===== config.mk =====
export PLATFORM = ihp-sg13g2
export DESIGN_NAME = dm_arbiter
export DESIGN_NICKNAME = d
export VERILOG_FILES = /design/src/rtl/dm_arb_pkg.sv /design/src/rtl/rr_arb2.sv /design/src/rtl/dm_arbiter.sv
export SDC_FILE = /design/constraint.sdc
export NUM_CORES = 1
export LEC_CHECK = 0
export ABC_AREA = 0
export BUFFER_PORTS_ARGS = -buffer_cell sg13g2_buf_2
export CORE_ASPECT_RATIO = 1.25
export CORE_MARGIN = 20
export CORE_UTILIZATION = 44
export DETAILED_ROUTE_END_ITERATION = 7
export PLACE_DENSITY = 0.89
export REMOVE_ABC_BUFFERS = 1
export SYNTH_ARGS = -nofsm -noshare
export SYNTH_HDL_FRONTEND = slang
export SYNTH_SLANG_ARGS = --single-unit

===== constraint.sdc =====
create_clock -name clk -period 1.2 [get_ports clk]
set_clock_uncertainty 0.2 [all_clocks]
set_input_delay 0.36 -clock clk [delete_from_list [all_inputs] [get_ports clk]]
set_output_delay 0.36 -clock clk [all_outputs]
set_load 0.03 [all_outputs]

===== src/rtl/dm_arb_pkg.sv =====
// Shared encodings for the data-memory arbiter: DMType codes, FSM states and
// the alignment rule used when DM_ARB_ALIGN_CHECK_EN is defined.
package dm_arb_pkg;

   localparam logic [2:0] DM_WORD   = 3'b000;
   localparam logic [2:0] DM_HALF   = 3'b001;
   localparam logic [2:0] DM_HALF_U = 3'b010;
   localparam logic [2:0] DM_BYTE   = 3'b011;
   localparam logic [2:0] DM_BYTE_U = 3'b100;

   typedef enum logic [1:0] {
      ST_IDLE  = 2'd0,
      ST_ISSUE = 2'd1,
      ST_RESP  = 2'd2
   } state_e;

   // Halfwords need an even address, words a 4-byte aligned one.
   function automatic logic misaligned(input logic [2:0] dm_type, input logic [1:0] addr_lo);
      logic bad;
      bad = 1'b0;
      case (dm_type)
         DM_WORD:            bad = (addr_lo != 2'b00);
         DM_HALF, DM_HALF_U: bad = addr_lo[0];
         default:            bad = 1'b0;
      endcase
      return bad;
   endfunction

endpackage


===== src/rtl/rr_arb2.sv =====
// Two-way round-robin pick: a lone requester wins, a tie goes to the port
// that was not served last.
module rr_arb2 (
   input  logic [1:0] req,
   input  logic       last,
   output logic       win,
   output logic       any
);

   assign any = |req;
   assign win = (&req) ? ~last : req[1];

endmodule


===== src/rtl/dm_arbiter.sv =====
// Two-port arbiter and one-access-per-three-cycle sequencer in front of dm.
// Optional misalignment trap: define DM_ARB_ALIGN_CHECK_EN.
//
//   state    | meaning
//   ST_IDLE  | arbitrate; latch the winner's access when any port requests
//   ST_ISSUE | drive dm for one cycle, gnt to winner, capture dm_dout
//   ST_RESP  | rvalid (and err) to winner; never arbitrates
module dm_arbiter
   import dm_arb_pkg::*;
#(
   parameter int ADDR_W = 6,
   parameter int DATA_W = 32
) (
   input  logic              clk,
   input  logic              rst,
   input  logic              m0_req,
   input  logic              m0_we,
   input  logic [ADDR_W-1:0] m0_addr,
   input  logic [DATA_W-1:0] m0_wdata,
   input  logic [2:0]        m0_type,
   output logic              m0_gnt,
   output logic              m0_rvalid,
   output logic [DATA_W-1:0] m0_rdata,
   output logic              m0_err,
   input  logic              m1_req,
   input  logic              m1_we,
   input  logic [ADDR_W-1:0] m1_addr,
   input  logic [DATA_W-1:0] m1_wdata,
   input  logic [2:0]        m1_type,
   output logic              m1_gnt,
   output logic              m1_rvalid,
   output logic [DATA_W-1:0] m1_rdata,
   output logic              m1_err,
   output logic              dm_wr,
   output logic [ADDR_W-1:0] dm_addr,
   output logic [DATA_W-1:0] dm_din,
   output logic [2:0]        dm_type,
   input  logic [DATA_W-1:0] dm_dout
);

   state_e            state_q;
   logic              last_q;
   logic              port_q;
   logic              we_q;
   logic              err_q;
   logic [ADDR_W-1:0] addr_q;
   logic [DATA_W-1:0] wdata_q;
   logic [DATA_W-1:0] rdata_q;
   logic [2:0]        type_q;

   logic              win;
   logic              any;
   logic              we_d;
   logic [ADDR_W-1:0] addr_d;
   logic [DATA_W-1:0] wdata_d;
   logic [2:0]        type_d;
   logic              err_d;
   logic              issue;
   logic              resp;

   rr_arb2 u_rr_arb2 (
      .req  ({m1_req, m0_req}),
      .last (last_q),
      .win  (win),
      .any  (any)
   );

   always_comb begin
      we_d    = m0_we;
      addr_d  = m0_addr;
      wdata_d = m0_wdata;
      type_d  = m0_type;
      if (win) begin
         we_d    = m1_we;
         addr_d  = m1_addr;
         wdata_d = m1_wdata;
         type_d  = m1_type;
      end
   end

`ifdef DM_ARB_ALIGN_CHECK_EN
   assign err_d = misaligned(type_d, addr_d[1:0]);
`else
   assign err_d = 1'b0;
`endif

   always_ff @(posedge clk) begin
      if (rst) begin
         state_q <= ST_IDLE;
         last_q  <= 1'b1;
         port_q  <= 1'b0;
         we_q    <= 1'b0;
         err_q   <= 1'b0;
         addr_q  <= '0;
         wdata_q <= '0;
         rdata_q <= '0;
         type_q  <= DM_WORD;
      end else begin
         case (state_q)
            ST_IDLE: begin
               if (any) begin
                  port_q  <= win;
                  last_q  <= win;
                  we_q    <= we_d;
                  err_q   <= err_d;
                  addr_q  <= addr_d;
                  wdata_q <= wdata_d;
                  type_q  <= type_d;
                  state_q <= ST_ISSUE;
               end
            end
            ST_ISSUE: begin
               // A trapped access reports zero rather than whatever dm returns.
               rdata_q <= err_q ? '0 : dm_dout;
               state_q <= ST_RESP;
            end
            ST_RESP: state_q <= ST_IDLE;
            default: state_q <= ST_IDLE;
         endcase
      end
   end

   assign issue = (state_q == ST_ISSUE);
   assign resp  = (state_q == ST_RESP);

   assign m0_gnt    = issue & ~port_q;
   assign m1_gnt    = issue &  port_q;
   assign m0_rvalid = resp  & ~port_q;
   assign m1_rvalid = resp  &  port_q;
   assign m0_err    = resp  & ~port_q & err_q;
   assign m1_err    = resp  &  port_q & err_q;
   assign m0_rdata  = rdata_q;
   assign m1_rdata  = rdata_q;

   assign dm_wr   = issue & we_q & ~err_q;
   assign dm_addr = addr_q;
   assign dm_din  = wdata_q;
   assign dm_type = type_q;

endmodule


# Word level (Yosys, flattened, before mapping)

Cells that the tools add are included.

Output and inout port bits: 112
Input port bits: 120
Flip-flop bits (word level): 78
Word-level logic and storage cells: 29

Eq/ne operators: 3
Muxes and demuxes: 7
Bitwise operators: 7
Reduce and logical (&&, ||, !) cells: 4

Operators by type and width:

| cell                                                                   | number |
|---|---|
| 32-bit two-way mux                                                     | 1 |
| 6-bit two-way mux                                                      | 1 |
| 1-bit bitwise AND                                                      | 5 |
| 2-bit one-hot mux with 2 select lines                                  | 1 |
| 2-bit AND reduction                                                    | 2 |
| 3-bit two-way mux                                                      | 1 |
| 2-bit by 1-bit equality test with 1-bit output (second input constant) | 1 |
| 2-bit equality test (second input constant)                            | 1 |
| 2-bit logical NOT                                                      | 1 |
| 1-bit two-way mux                                                      | 2 |
| 2-bit two-way mux                                                      | 1 |
| 2-bit != test (second input constant)                                  | 1 |
| 1-bit inverter                                                         | 2 |
| 2-bit OR reduction                                                     | 1 |

# Longest topological paths before layout

Gate-level depths: netlist of run 1.

Word-level depth: 3
Depth in mapped cells: 6
Mapped depth without buffers: 3

# Cells and area by module

A second synthesis of run 1 with hierarchy kept.

Cell total of the unflattened synthesis: 432
Area, all modules: 7,350.1 um^2

By module, submodules not included:

| module     | area an instance (um^2) | instances | sequential area each (um^2) | cells each |
|---|---|---|---|---|
| dm_arbiter | 7,326.5                 | 1         | 3,821.1                     | 429 |
| rr_arb2    | 23.6                    | 1         | 0.0                         | 3 |

# Worst setup path after synthesis of run 1

Ideal clock, no wire load.

Kind: register to output
Start point: register state_q[1]
End point: output dm_wr
Cell stages (with the launch flop): 5
Setup slack: -0.076 ns
Required time: 0.640 ns
Buffers on the path: 2
Arrival time: 0.716 ns
Cell sequence: dfrbpq_1 -> nand2b_1 -> buf_2 -> buf_2 -> nor2_1

Cells in the longest elaborated chain, start to end: 2

Ends and longest elaborated chain:

| element                                        | RTL line          | source |
|---|---|---|
| start: declaration                             | dm_arbiter.sv:41  | `state_e state_q;` |
| start signal: assignment                       | dm_arbiter.sv:89  | `state_q <= ST_IDLE;` |
| start signal: assignment                       | dm_arbiter.sv:109 | `state_q <= ST_ISSUE;` |
| start signal: assignment                       | dm_arbiter.sv:115 | `state_q <= ST_RESP;` |
| 2-bit by 1-bit equality test with 1-bit output | dm_arbiter.sv:123 | `assign issue = (state_q == ST_ISSUE);` |
| 1-bit bitwise AND                              | dm_arbiter.sv:135 | `assign dm_wr = issue & we_q & ~err_q;` |
| end: declaration                               | dm_arbiter.sv:34  | `output logic dm_wr,` |

Every way passes these cells.

# Worst setup path in the final report of run 1

Start point: register state_q[1]
End point: output m0_gnt

Cells in the longest elaborated chain, start to end: 2

Ends and longest elaborated chain:

| element                                        | RTL line          | source |
|---|---|---|
| 2-bit by 1-bit equality test with 1-bit output | dm_arbiter.sv:123 |  |
| 1-bit bitwise AND                              | dm_arbiter.sv:126 | `assign m0_gnt = issue & ~port_q;` |
| end: declaration                               | dm_arbiter.sv:21  | `output logic m0_gnt,` |

Every way passes these cells.

==> flow_summary_export.csv, run 1 <==
group,metric,value,unit
status,run_status,"finished, violations left",
status,violations,"fanout limit, setup timing",
sta,fin_crit,1.48,ns
global_routing,initial_antenna_violation_count,0,
sta,timing.slew.headroom,0.924,
drt,viasPerCell,6.33,
placed_design,finalWeightedCongestion,0.619,
drt,drc_errors,0,
placed_design,placed_area,0.0110,mm²
clock_network,cts.root.buffer_cell,"sg13g2_buf_8",
critical_path,startpoint_type,"register",
die,floorplan.die.width,160,µm
sta,fmaxAchievable,675,MHz
yosys,syn_avg_cell_area,15.9,µm²
hold_path,holdCritPathClass,"input port to register",
sta,final.hold.worst_slack,0.0458,ns
sta,post-route-period-util,1.23,
global_routing,globalRouteOverflowTotal,0,
global_routing,grt_first_pass_wirelength,37600,µm
clock_network,clock_pin_slew_worst_setup_and_hold_paths,0.03,ns
drt,route.detailed.wl_per_inst,36.4,µm
yosys,ys_seq_elements,78,
yosys,synth_seq_area_share,0.482,
placed_design,dp_hpwl,19100,µm
drt,drtPass1Iterations,5,
critical_path,required,0.64,ns
clock_network,numCtsBuffers,17,
critical_path,cp_cell_sequence,"nand2b_2 > nor2_1 > buf_2",
yosys,synthesis.area,0.00793,mm²
drt,wl_metal2,14900,µm
critical_path,worstPathMaxFanout,4,
final_layout,post_route_cells_drive_above_1_share,0.479,
final_layout,stdcell_area,0.0137,mm²
die,placementRows,38,
sta,pins_over_their_fanout_limit,1,
sta,postLayoutSetupSlackWorst,-0.281,ns
clock_network,clk-insertion-delay-late,0.30,ns
yosys,postSynthCellCount,499,
clock_network,htreeDepth,4,
critical_path,arrival,0.92,ns
drt,initialDrtViolationCount,652,
sta,finalHoldViolations,0,
yosys,synthMostInstantiatedCell,"sg13g2_a221oi_1",
die,floorplan.initialDensity,0.462,
drt,antenna_violating_nets_post_route,0,
die,dieHeight,190,µm
yosys,yosysTopAreaCellShare,0.482,
drt,wl_metal4,3020,µm
pwr,report.power.total,8.85,mW
pwr,max-vdd-ir-drop,0.0127,V
global_routing,globalRouteTotalUtil,0.111,
clock_network,cts_tree,"done",
drt,totalWireLength,31500,µm
die,tapcell.inserted,0,
job,maxCapViolCount,0,
placed_design,port_buffers,229,
yosys,ys_top_cells_by_area,"sg13g2_dfrbpq_1, sg13g2_a221oi_1, sg13g2_nand2_1",
die,die_area,0.0304,mm²
final_layout,number_of_diodes_added_for_antenna_fixing,0,
die,core,0.0172,mm²
critical_path,timing.critical_path.slowest_cell_delay,0.20,ns
critical_path,timing.critical_path.max_delay_family,"simple AND/OR/NAND/NOR gates",
sta,final_max_slew_viols,0,
sta,finish_stage_setup_viols,85,
drt,metal3WireLength,13600,µm
sta,setup_tns_final,-5.98,ns
pwr,power.static_leakage,399,nW
critical_path,critical-path-slowest-cell,"sg13g2_dfrbpq_2",
yosys,yosys_most_used_dff,"sg13g2_dfrbpq_1",
critical_path,cp_num_buf_inv,1,
sta,worst-slew-pin-transition,0.192,ns
clock_network,ctsLongestPathBuffers,2,
sta,grt_setup_unrepaired,"true",
final_layout,syn2layout_area_growth,73.4,%
yosys,netlist.top_cell.by_area,"sg13g2_dfrbpq_1",
clock_network,cts_sinks,78,
yosys,synth-warning-count,1,
yosys,netlist_top_cells_count,"sg13g2_a221oi_1, sg13g2_dfrbpq_1, sg13g2_nand2_1",
yosys,synth.lib_cells_used.distinct,26,
drt,routed-via-count,5487,
critical_path,timing.critical_path.to_type,"primary output",
pwr,power-per-cell-area,644,mW/mm²
critical_path,crit_type,"register to primary output",
global_routing,grt_start_max_net_pins,17,
global_routing,via_count_of_the_first_global_routing_pass,4926,
final_layout,fin_nets,987,
die,ios,232,
[state kept, by name, indices dropped and copies added (netlist names)]
name / count
we_q: 1
dm_addr: 6
m0_rdata: 32
state_q: 2
dm_type: 3
dm_din: 32
port_q: 1
last_q: 1
[routing by layer]
layer,GRT usage,part of all wire
Metal2,0.274,0.47
Metal3,0.177,0.43
Metal4,0.00402,0.096
Metal5,0,0.0011
[power breakdown]
group / internal, mW / switching, mW
combinational: 0.981 / 0.971
sequential: 3.83 / 0.153
clock: 2.00 / 0.910
[cell type report]
type	count	area (µm²)
Fill cell	576	3430
Timing Repair Buffer	358	5110
Tie cell	80	581
Clock inverter	2	10.9
Inverter	46	261
Clock buffer	17	749
Sequential cell	78	3900
Multi-Input combinational cell	286	3130
[logic make-up (layout without fill, tap and decap cells)]
family                 Yosys count  count (layout)  share of synthesized area
flip-flops                      78              78                      0.482
buffers and inverters          133             423                      0.145
other                            2              80                    0.00183
AND/OR/NAND/NOR                124             124                      0.128
AO/OA/AOI/OAI                  162             162                      0.243
[worst register-to-register path: cells and delay by family, from the launching register on]
family	cells	stage delay, ns
flops	1	0.20
buf+inv	2	0.42
compound gates	1	0.14
simple gates	2	0.29
[stage by stage]
stage	util	cells	worst slack [ns]
floorplan	-	490	-0.470
global placement	0.642	824	-0.176
detailed placement	0.642	824	-0.205
CTS	0.723	851	-0.230
global route	0.800	867	-0.344
finish	0.800	867	-0.281
[path summary, 6_finish.rpt]
check	cells past startpoint	from	slack [ns]	end
max reg2reg	5	state_q[1]	-0.18	m0_rdata[18]
max	3	state_q[1]	-0.28	m0_gnt
min	3	dm_dout[30]	0.05	m0_rdata[30]
min reg2reg	2	dm_din[23]	0.11	dm_din[23]
[timing repair]
item,4_1_cts,5_1_grt
hold endpoints to repair,0,0
pin swaps,3,43
setup buffers,8,22
setup endpoints to repair,58,155
hold buffers,0,0
resized for setup,98,203
[placed cells by master (no fill, tap or decap), drive strengths merged, types with 7 or more instances in the layout]
cell type / Yosys / final
a21oi: 34 / 34
inv: 46 / 48
dfrbpq: 78 / 78
tiehi: 1 / 78
o21ai: 44 / 44
and2: 43 / 43
a221oi: 84 / 84
nor2: 7 / 7
buf: 87 / 375
nand2: 66 / 66
Note: power is estimated with default switching activity, not from simulation.
==> inputs of run 2 (changes only) <==
Settings changed: RECOVER_POWER from default to 25.
==> flow_summary_export.csv, run 2 (synthesis results as in run 1) <==
group,metric,value,unit
sta,post-route-period-util,1.23,
critical_path,timing.critical_path.max_delay_family,"simple AND/OR/NAND/NOR gates",
drt,wl_metal4,3030,µm
sta,timing.slew.headroom,0.924,
critical_path,crit_type,"register to primary output",
pwr,report.power.total,8.85,mW
global_routing,grt_start_max_net_pins,17,
clock_network,cts_sinks,78,
status,violations,"fanout limit, setup timing",
critical_path,arrival,0.92,ns
hold_path,holdCritPathClass,"input port to register",
sta,fmaxAchievable,675,MHz
drt,viasPerCell,6.33,
final_layout,post_route_cells_drive_above_1_share,0.478,
clock_network,htreeDepth,4,
drt,wl_metal2,14900,µm
global_routing,globalRouteTotalUtil,0.111,
final_layout,syn2layout_area_growth,73.3,%
pwr,share_clk_of_total_power,0.329,
critical_path,startpoint_type,"register",
sta,final.hold.worst_slack,0.0457,ns
drt,route.detailed.wl_per_inst,36.4,µm
final_layout,number_of_diodes_added_for_antenna_fixing,0,
pwr,sw_frac_of_total,0.230,
die,floorplan.initialDensity,0.462,
sta,pins_over_their_fanout_limit,1,
clock_network,numCtsBuffers,17,
final_layout,filler_cell_count,577,
critical_path,required,0.64,ns
critical_path,timing.critical_path.slowest_cell_delay,0.20,ns
global_routing,globalRouteOverflowTotal,0,
critical_path,cp_num_buf_inv,1,
status,run_status,"finished, violations left",
drt,routed-via-count,5487,
job,maxCapViolCount,0,
final_layout,final_cell_mix,"sg13g2_buf_2, sg13g2_buf_8, sg13g2_a221oi_1",
final_layout,fin_nets,987,
die,tapcell.inserted,0,
clock_network,number_of_hold_buffers_added_after_cts,0,
pwr,p_seq_frac,0.451,
pwr,total_switching_power,2.03,mW
drt,antenna_violating_nets_post_route,0,
critical_path,timing.critical_path.to_type,"primary output",
clock_network,cts_tree,"done",
pwr,combinationalPowerShare,0.221,
global_routing,via_count_of_the_first_global_routing_pass,4926,
die,ios,232,
clock_network,cts.root.buffer_cell,"sg13g2_buf_8",
clock_network,clock_pin_slew_worst_setup_and_hold_paths,0.03,ns
die,placementRows,38,
drt,metal3WireLength,13600,µm
die,floorplan.die.width,160,µm
sta,postLayoutSetupSlackWorst,-0.281,ns
drt,drc_errors,0,
critical_path,worstPathMaxFanout,4,
drt,initialDrtViolationCount,648,
clock_network,clk-insertion-delay-late,0.30,ns
global_routing,initial_antenna_violation_count,0,
global_routing,grt_first_pass_wirelength,37600,µm
sta,grt_setup_unrepaired,"true",
placed_design,finalWeightedCongestion,0.619,
sta,final_max_slew_viols,0,
sta,finalHoldViolations,0,
die,dieHeight,190,µm
pwr,internal_power,6.81,mW
placed_design,dp_hpwl,19100,µm
final_layout,mostFrequentLayoutCell,"sg13g2_buf_2",
sta,fin_crit,1.48,ns
pwr,power-per-cell-area,644,mW/mm²
placed_design,port_buffers,229,
critical_path,critical-path-slowest-cell,"sg13g2_dfrbpq_2",
die,die_area,0.0304,mm²
drt,totalWireLength,31500,µm
sta,finish_stage_setup_viols,86,
drt,drtPass1Iterations,5,
placed_design,pre_cts_ws,-0.205,ns
pwr,power.static_leakage,399,nW
pwr,max-vdd-ir-drop,0.0127,V
critical_path,cp_cell_sequence,"nand2b_2 > nor2_1 > buf_2",
die,core,0.0172,mm²
clock_network,ctsLongestPathBuffers,2,
sta,worst-slew-pin-transition,0.192,ns
==> run 2: cell count changes in the layout (fill, tap and decap cells not counted) <==
cell           before  now
sg13g2_nor2_2       3    2
sg13g2_nor2_1       4    5
==> run 2: what timing repair did <==
item / 4_1_cts / 5_1_grt
pin swaps: 3 / 43
setup buffers: 8 / 22
setup endpoints to repair: 58 / 155
gates resized for setup: 98 / 203
==> run 2: worst paths after layout <==
check	startpoint	to	slack, ns	cells after the start
min	dm_dout[30]	m0_rdata[30]	0.05	3
min reg2reg	dm_din[23]	dm_din[23]	0.11	2
max reg2reg	state_q[1]	m0_rdata[18]	-0.18	5
max	state_q[1]	m0_gnt	-0.28	3
==> run 2: per-stage QoR <==
step	utilization	setup TNS, ns	area (µm²)	std cells
final	0.800	-6.75	13700	867
after global routing	0.800	-13.37	13700	867
after global placement	0.642	-6.26	11000	824
after CTS	0.723	-2.85	12400	851
after detailed placement	0.642	-7.32	11000	824
after floorplan	-	-11.62	7600	490
==> run 2: layout make-up <==
type                       instances  area (µm²)  area share
timing repair buffer             358        5110       0.372
sequential                        78        3900       0.284
multi-input combinational        286        3130       0.228
clock buffer                      17         749      0.0546
tie                               80         581      0.0423
inverter                          46         261      0.0190
clock inverter                     2        10.9    0.000793
==> run 2: worst register-to-register path, stage delays in order, from the launching register on <==
cell and delay (ns):
sg13g2_dfrbpq_2 0.20, sg13g2_nand2b_2 0.14, sg13g2_buf_1 0.21, sg13g2_buf_1 0.21
sg13g2_nand2_1 0.15, sg13g2_a21oi_1 0.14
==> run 2: metal layers <==
layer   up-vias  global-route usage  share of wire
Metal1     2456                   -              -
Metal2     2545               0.274           0.47
Metal3      475               0.177           0.43
Metal4       11             0.00402          0.096
Metal5        -                   0         0.0011
==> run 2: power by group through the flow <==
stage / Clock [mW] / Sequential, mW / Combinational (mW)
3_3_place_gp: 0 / 3.92 / 1.39
6_report: 2.91 / 3.99 / 1.95
5_1_grt: 3.01 / 4.00 / 2.05
2_1_floorplan: 0 / 4.16 / 0.405
4_1_cts: 2.88 / 3.92 / 1.54
3_5_place_dp: 0 / 3.93 / 1.42
==> inputs of run 3 (changes only) <==
Settings changed: CORE_UTILIZATION 44 to 28, PLACE_DENSITY 0.89 to 0.64.
==> flow_summary_export.csv, run 3 (synthesis results as in run 1) <==
group,metric,value,unit
clock_network,numCtsBuffers,17,
die,floorplan.initialDensity,0.285,
status,run_status,"finished, violations left",
clock_network,cts.root.buffer_cell,"sg13g2_buf_8",
die,dieHeight,228,µm
sta,fmaxAchievable,725,MHz
die,core,0.0278,mm²
pwr,power-per-cell-area,641,mW/mm²
critical_path,arrival,0.82,ns
die,ios,232,
pwr,share_clk_of_total_power,0.333,
hold_path,holdCritPathClass,"input port to register",
status,violations,"fanout limit, setup timing",
critical_path,crit_type,"register to primary output",
drt,drtPass1Iterations,4,
drt,route.detailed.wl_per_inst,28.9,µm
clock_network,clk-insertion-delay-late,0.29,ns
critical_path,critical-path-slowest-cell,"sg13g2_dfrbpq_2",
clock_network,clock_pin_slew_worst_setup_and_hold_paths,0.03,ns
pwr,max-vdd-ir-drop,0.0181,V
job,maxCapViolCount,0,
global_routing,initial_antenna_violation_count,0,
drt,totalWireLength,24900,µm
final_layout,fin_nets,983,
global_routing,globalRouteTotalUtil,0.0721,
sta,postLayoutSetupSlackWorst,-0.179,ns
clock_network,ctsLongestPathBuffers,2,
final_layout,filler_cell_count,1594,
sta,fin_crit,1.38,ns
drt,drc_errors,0,
global_routing,grt_first_pass_wirelength,34800,µm
global_routing,via_count_of_the_first_global_routing_pass,4826,
critical_path,startpoint_type,"register",
die,placementRows,49,
placed_design,pre_cts_ws,-0.234,ns
critical_path,cp_num_buf_inv,1,
clock_network,cts_sinks,78,
final_layout,number_of_diodes_added_for_antenna_fixing,0,
pwr,combinationalPowerShare,0.209,
sta,pins_over_their_fanout_limit,1,
sta,worst-slew-pin-transition,0.169,ns
sta,grt_setup_unrepaired,"true",
drt,antenna_violating_nets_post_route,0,
die,tapcell.inserted,0,
critical_path,timing.critical_path.slowest_cell_delay,0.19,ns
sta,finalHoldViolations,0,
drt,routed-via-count,4651,
critical_path,worstPathMaxFanout,5,
sta,final_max_slew_viols,0,
sta,post-route-period-util,1.15,
clock_network,htreeDepth,4,
drt,viasPerCell,5.39,
die,die_area,0.0434,mm²
pwr,power.static_leakage,1040,nW
critical_path,cp_cell_sequence,"nand2b_2 > nor2_2 > buf_8",
final_layout,mostFrequentLayoutCell,"sg13g2_buf_2",
sta,finish_stage_setup_viols,5,
critical_path,timing.critical_path.max_delay_family,"simple AND/OR/NAND/NOR gates",
critical_path,required,0.64,ns
critical_path,timing.critical_path.to_type,"primary output",
clock_network,cts_tree,"done",
final_layout,syn2layout_area_growth,70.2,%
global_routing,grt_start_max_net_pins,17,
sta,timing.slew.headroom,0.933,
pwr,p_seq_frac,0.458,
final_layout,post_route_cells_drive_above_1_share,0.438,
pwr,total_switching_power,1.87,mW
drt,initialDrtViolationCount,274,
pwr,sw_frac_of_total,0.216,
die,floorplan.die.width,190,µm
placed_design,finalWeightedCongestion,0.597,
pwr,report.power.total,8.64,mW
final_layout,final_cell_mix,"sg13g2_buf_2, sg13g2_buf_8, sg13g2_a221oi_1",
placed_design,port_buffers,229,
placed_design,dp_hpwl,19600,µm
global_routing,globalRouteOverflowTotal,0,
pwr,internal_power,6.77,mW
## run 3: final timing paths
path / from / to / slack (ns) / cells past startpoint
worst max register to register: state_q[1] / m0_rdata[23] / 0.01 / 6
worst min register to register: dm_type[0] / dm_type[0] / 0.10 / 2
worst min-delay path: dm_dout[1] / m0_rdata[1] / 0.03 / 3
worst max-delay path: state_q[1] / m1_gnt / -0.18 / 3
## run 3: through the flow
step | instance area (µm²) | util | hold slack [ns] | cells | setup TNS (ns)
2_1_floorplan | 7600 | - | 0.0783 | 490 | -11.62
3_3_place_gp | 11200 | 0.402 | 0.0893 | 832 | -7.67
3_5_place_dp | 11200 | 0.402 | 0.0892 | 832 | -8.35
4_1_cts | 12400 | 0.447 | 0.00612 | 856 | -1.03
5_1_grt | 13500 | 0.485 | 0.00228 | 863 | -2.05
6_report | 13500 | 0.485 | 0.0319 | 863 | -0.868
## run 3: timing repair
action | in CTS | in global routing
gates resized for setup | 79 | 161
setup buffers | 7 | 10
setup endpoints to repair | 36 | 132
gates cloned | 0 | 0
pin swaps | 3 | 24
hold buffers | 0 | 0
## run 3: cell type report
type	instances	area (µm²)	share of cell area
clock buffer	17	749	0.0555
timing repair buffer	354	5020	0.372
tie	80	581	0.0430
multi-input combinational	286	2970	0.220
inverter	46	263	0.0195
clock inverter	2	10.9	0.000807
sequential	78	3890	0.288
## run 3: power by group through the flow
| stage | Combinational (mW) | Clock, mW | Sequential (mW) |
|---|---|---|---|
| after floorplan | 0.405 | 0 | 4.16 |
| after global routing | 1.94 | 3.04 | 3.97 |
| final | 1.81 | 2.88 | 3.96 |
| after global placement | 1.48 | 0 | 3.91 |
| after detailed placement | 1.48 | 0 | 3.92 |
| after CTS | 1.57 | 2.94 | 3.91 |
## run 3: worst register-to-register path: stages (launching register included)
cell             delay (ns)
sg13g2_dfrbpq_2        0.20
sg13g2_nand2b_2        0.12
sg13g2_buf_1           0.14
sg13g2_buf_8           0.11
sg13g2_buf_1           0.11
sg13g2_nand2_1         0.09
sg13g2_a21oi_1         0.09
## run 3: routing by layer
metal | up-vias | global-route usage | wire length [µm]
Metal3 | 102 | 0.122 | 11700
Metal5 | - | 0 | 0
Metal2 | 2111 | 0.172 | 12600
Metal1 | 2438 | - | -
Metal4 | 0 | 0 | 662
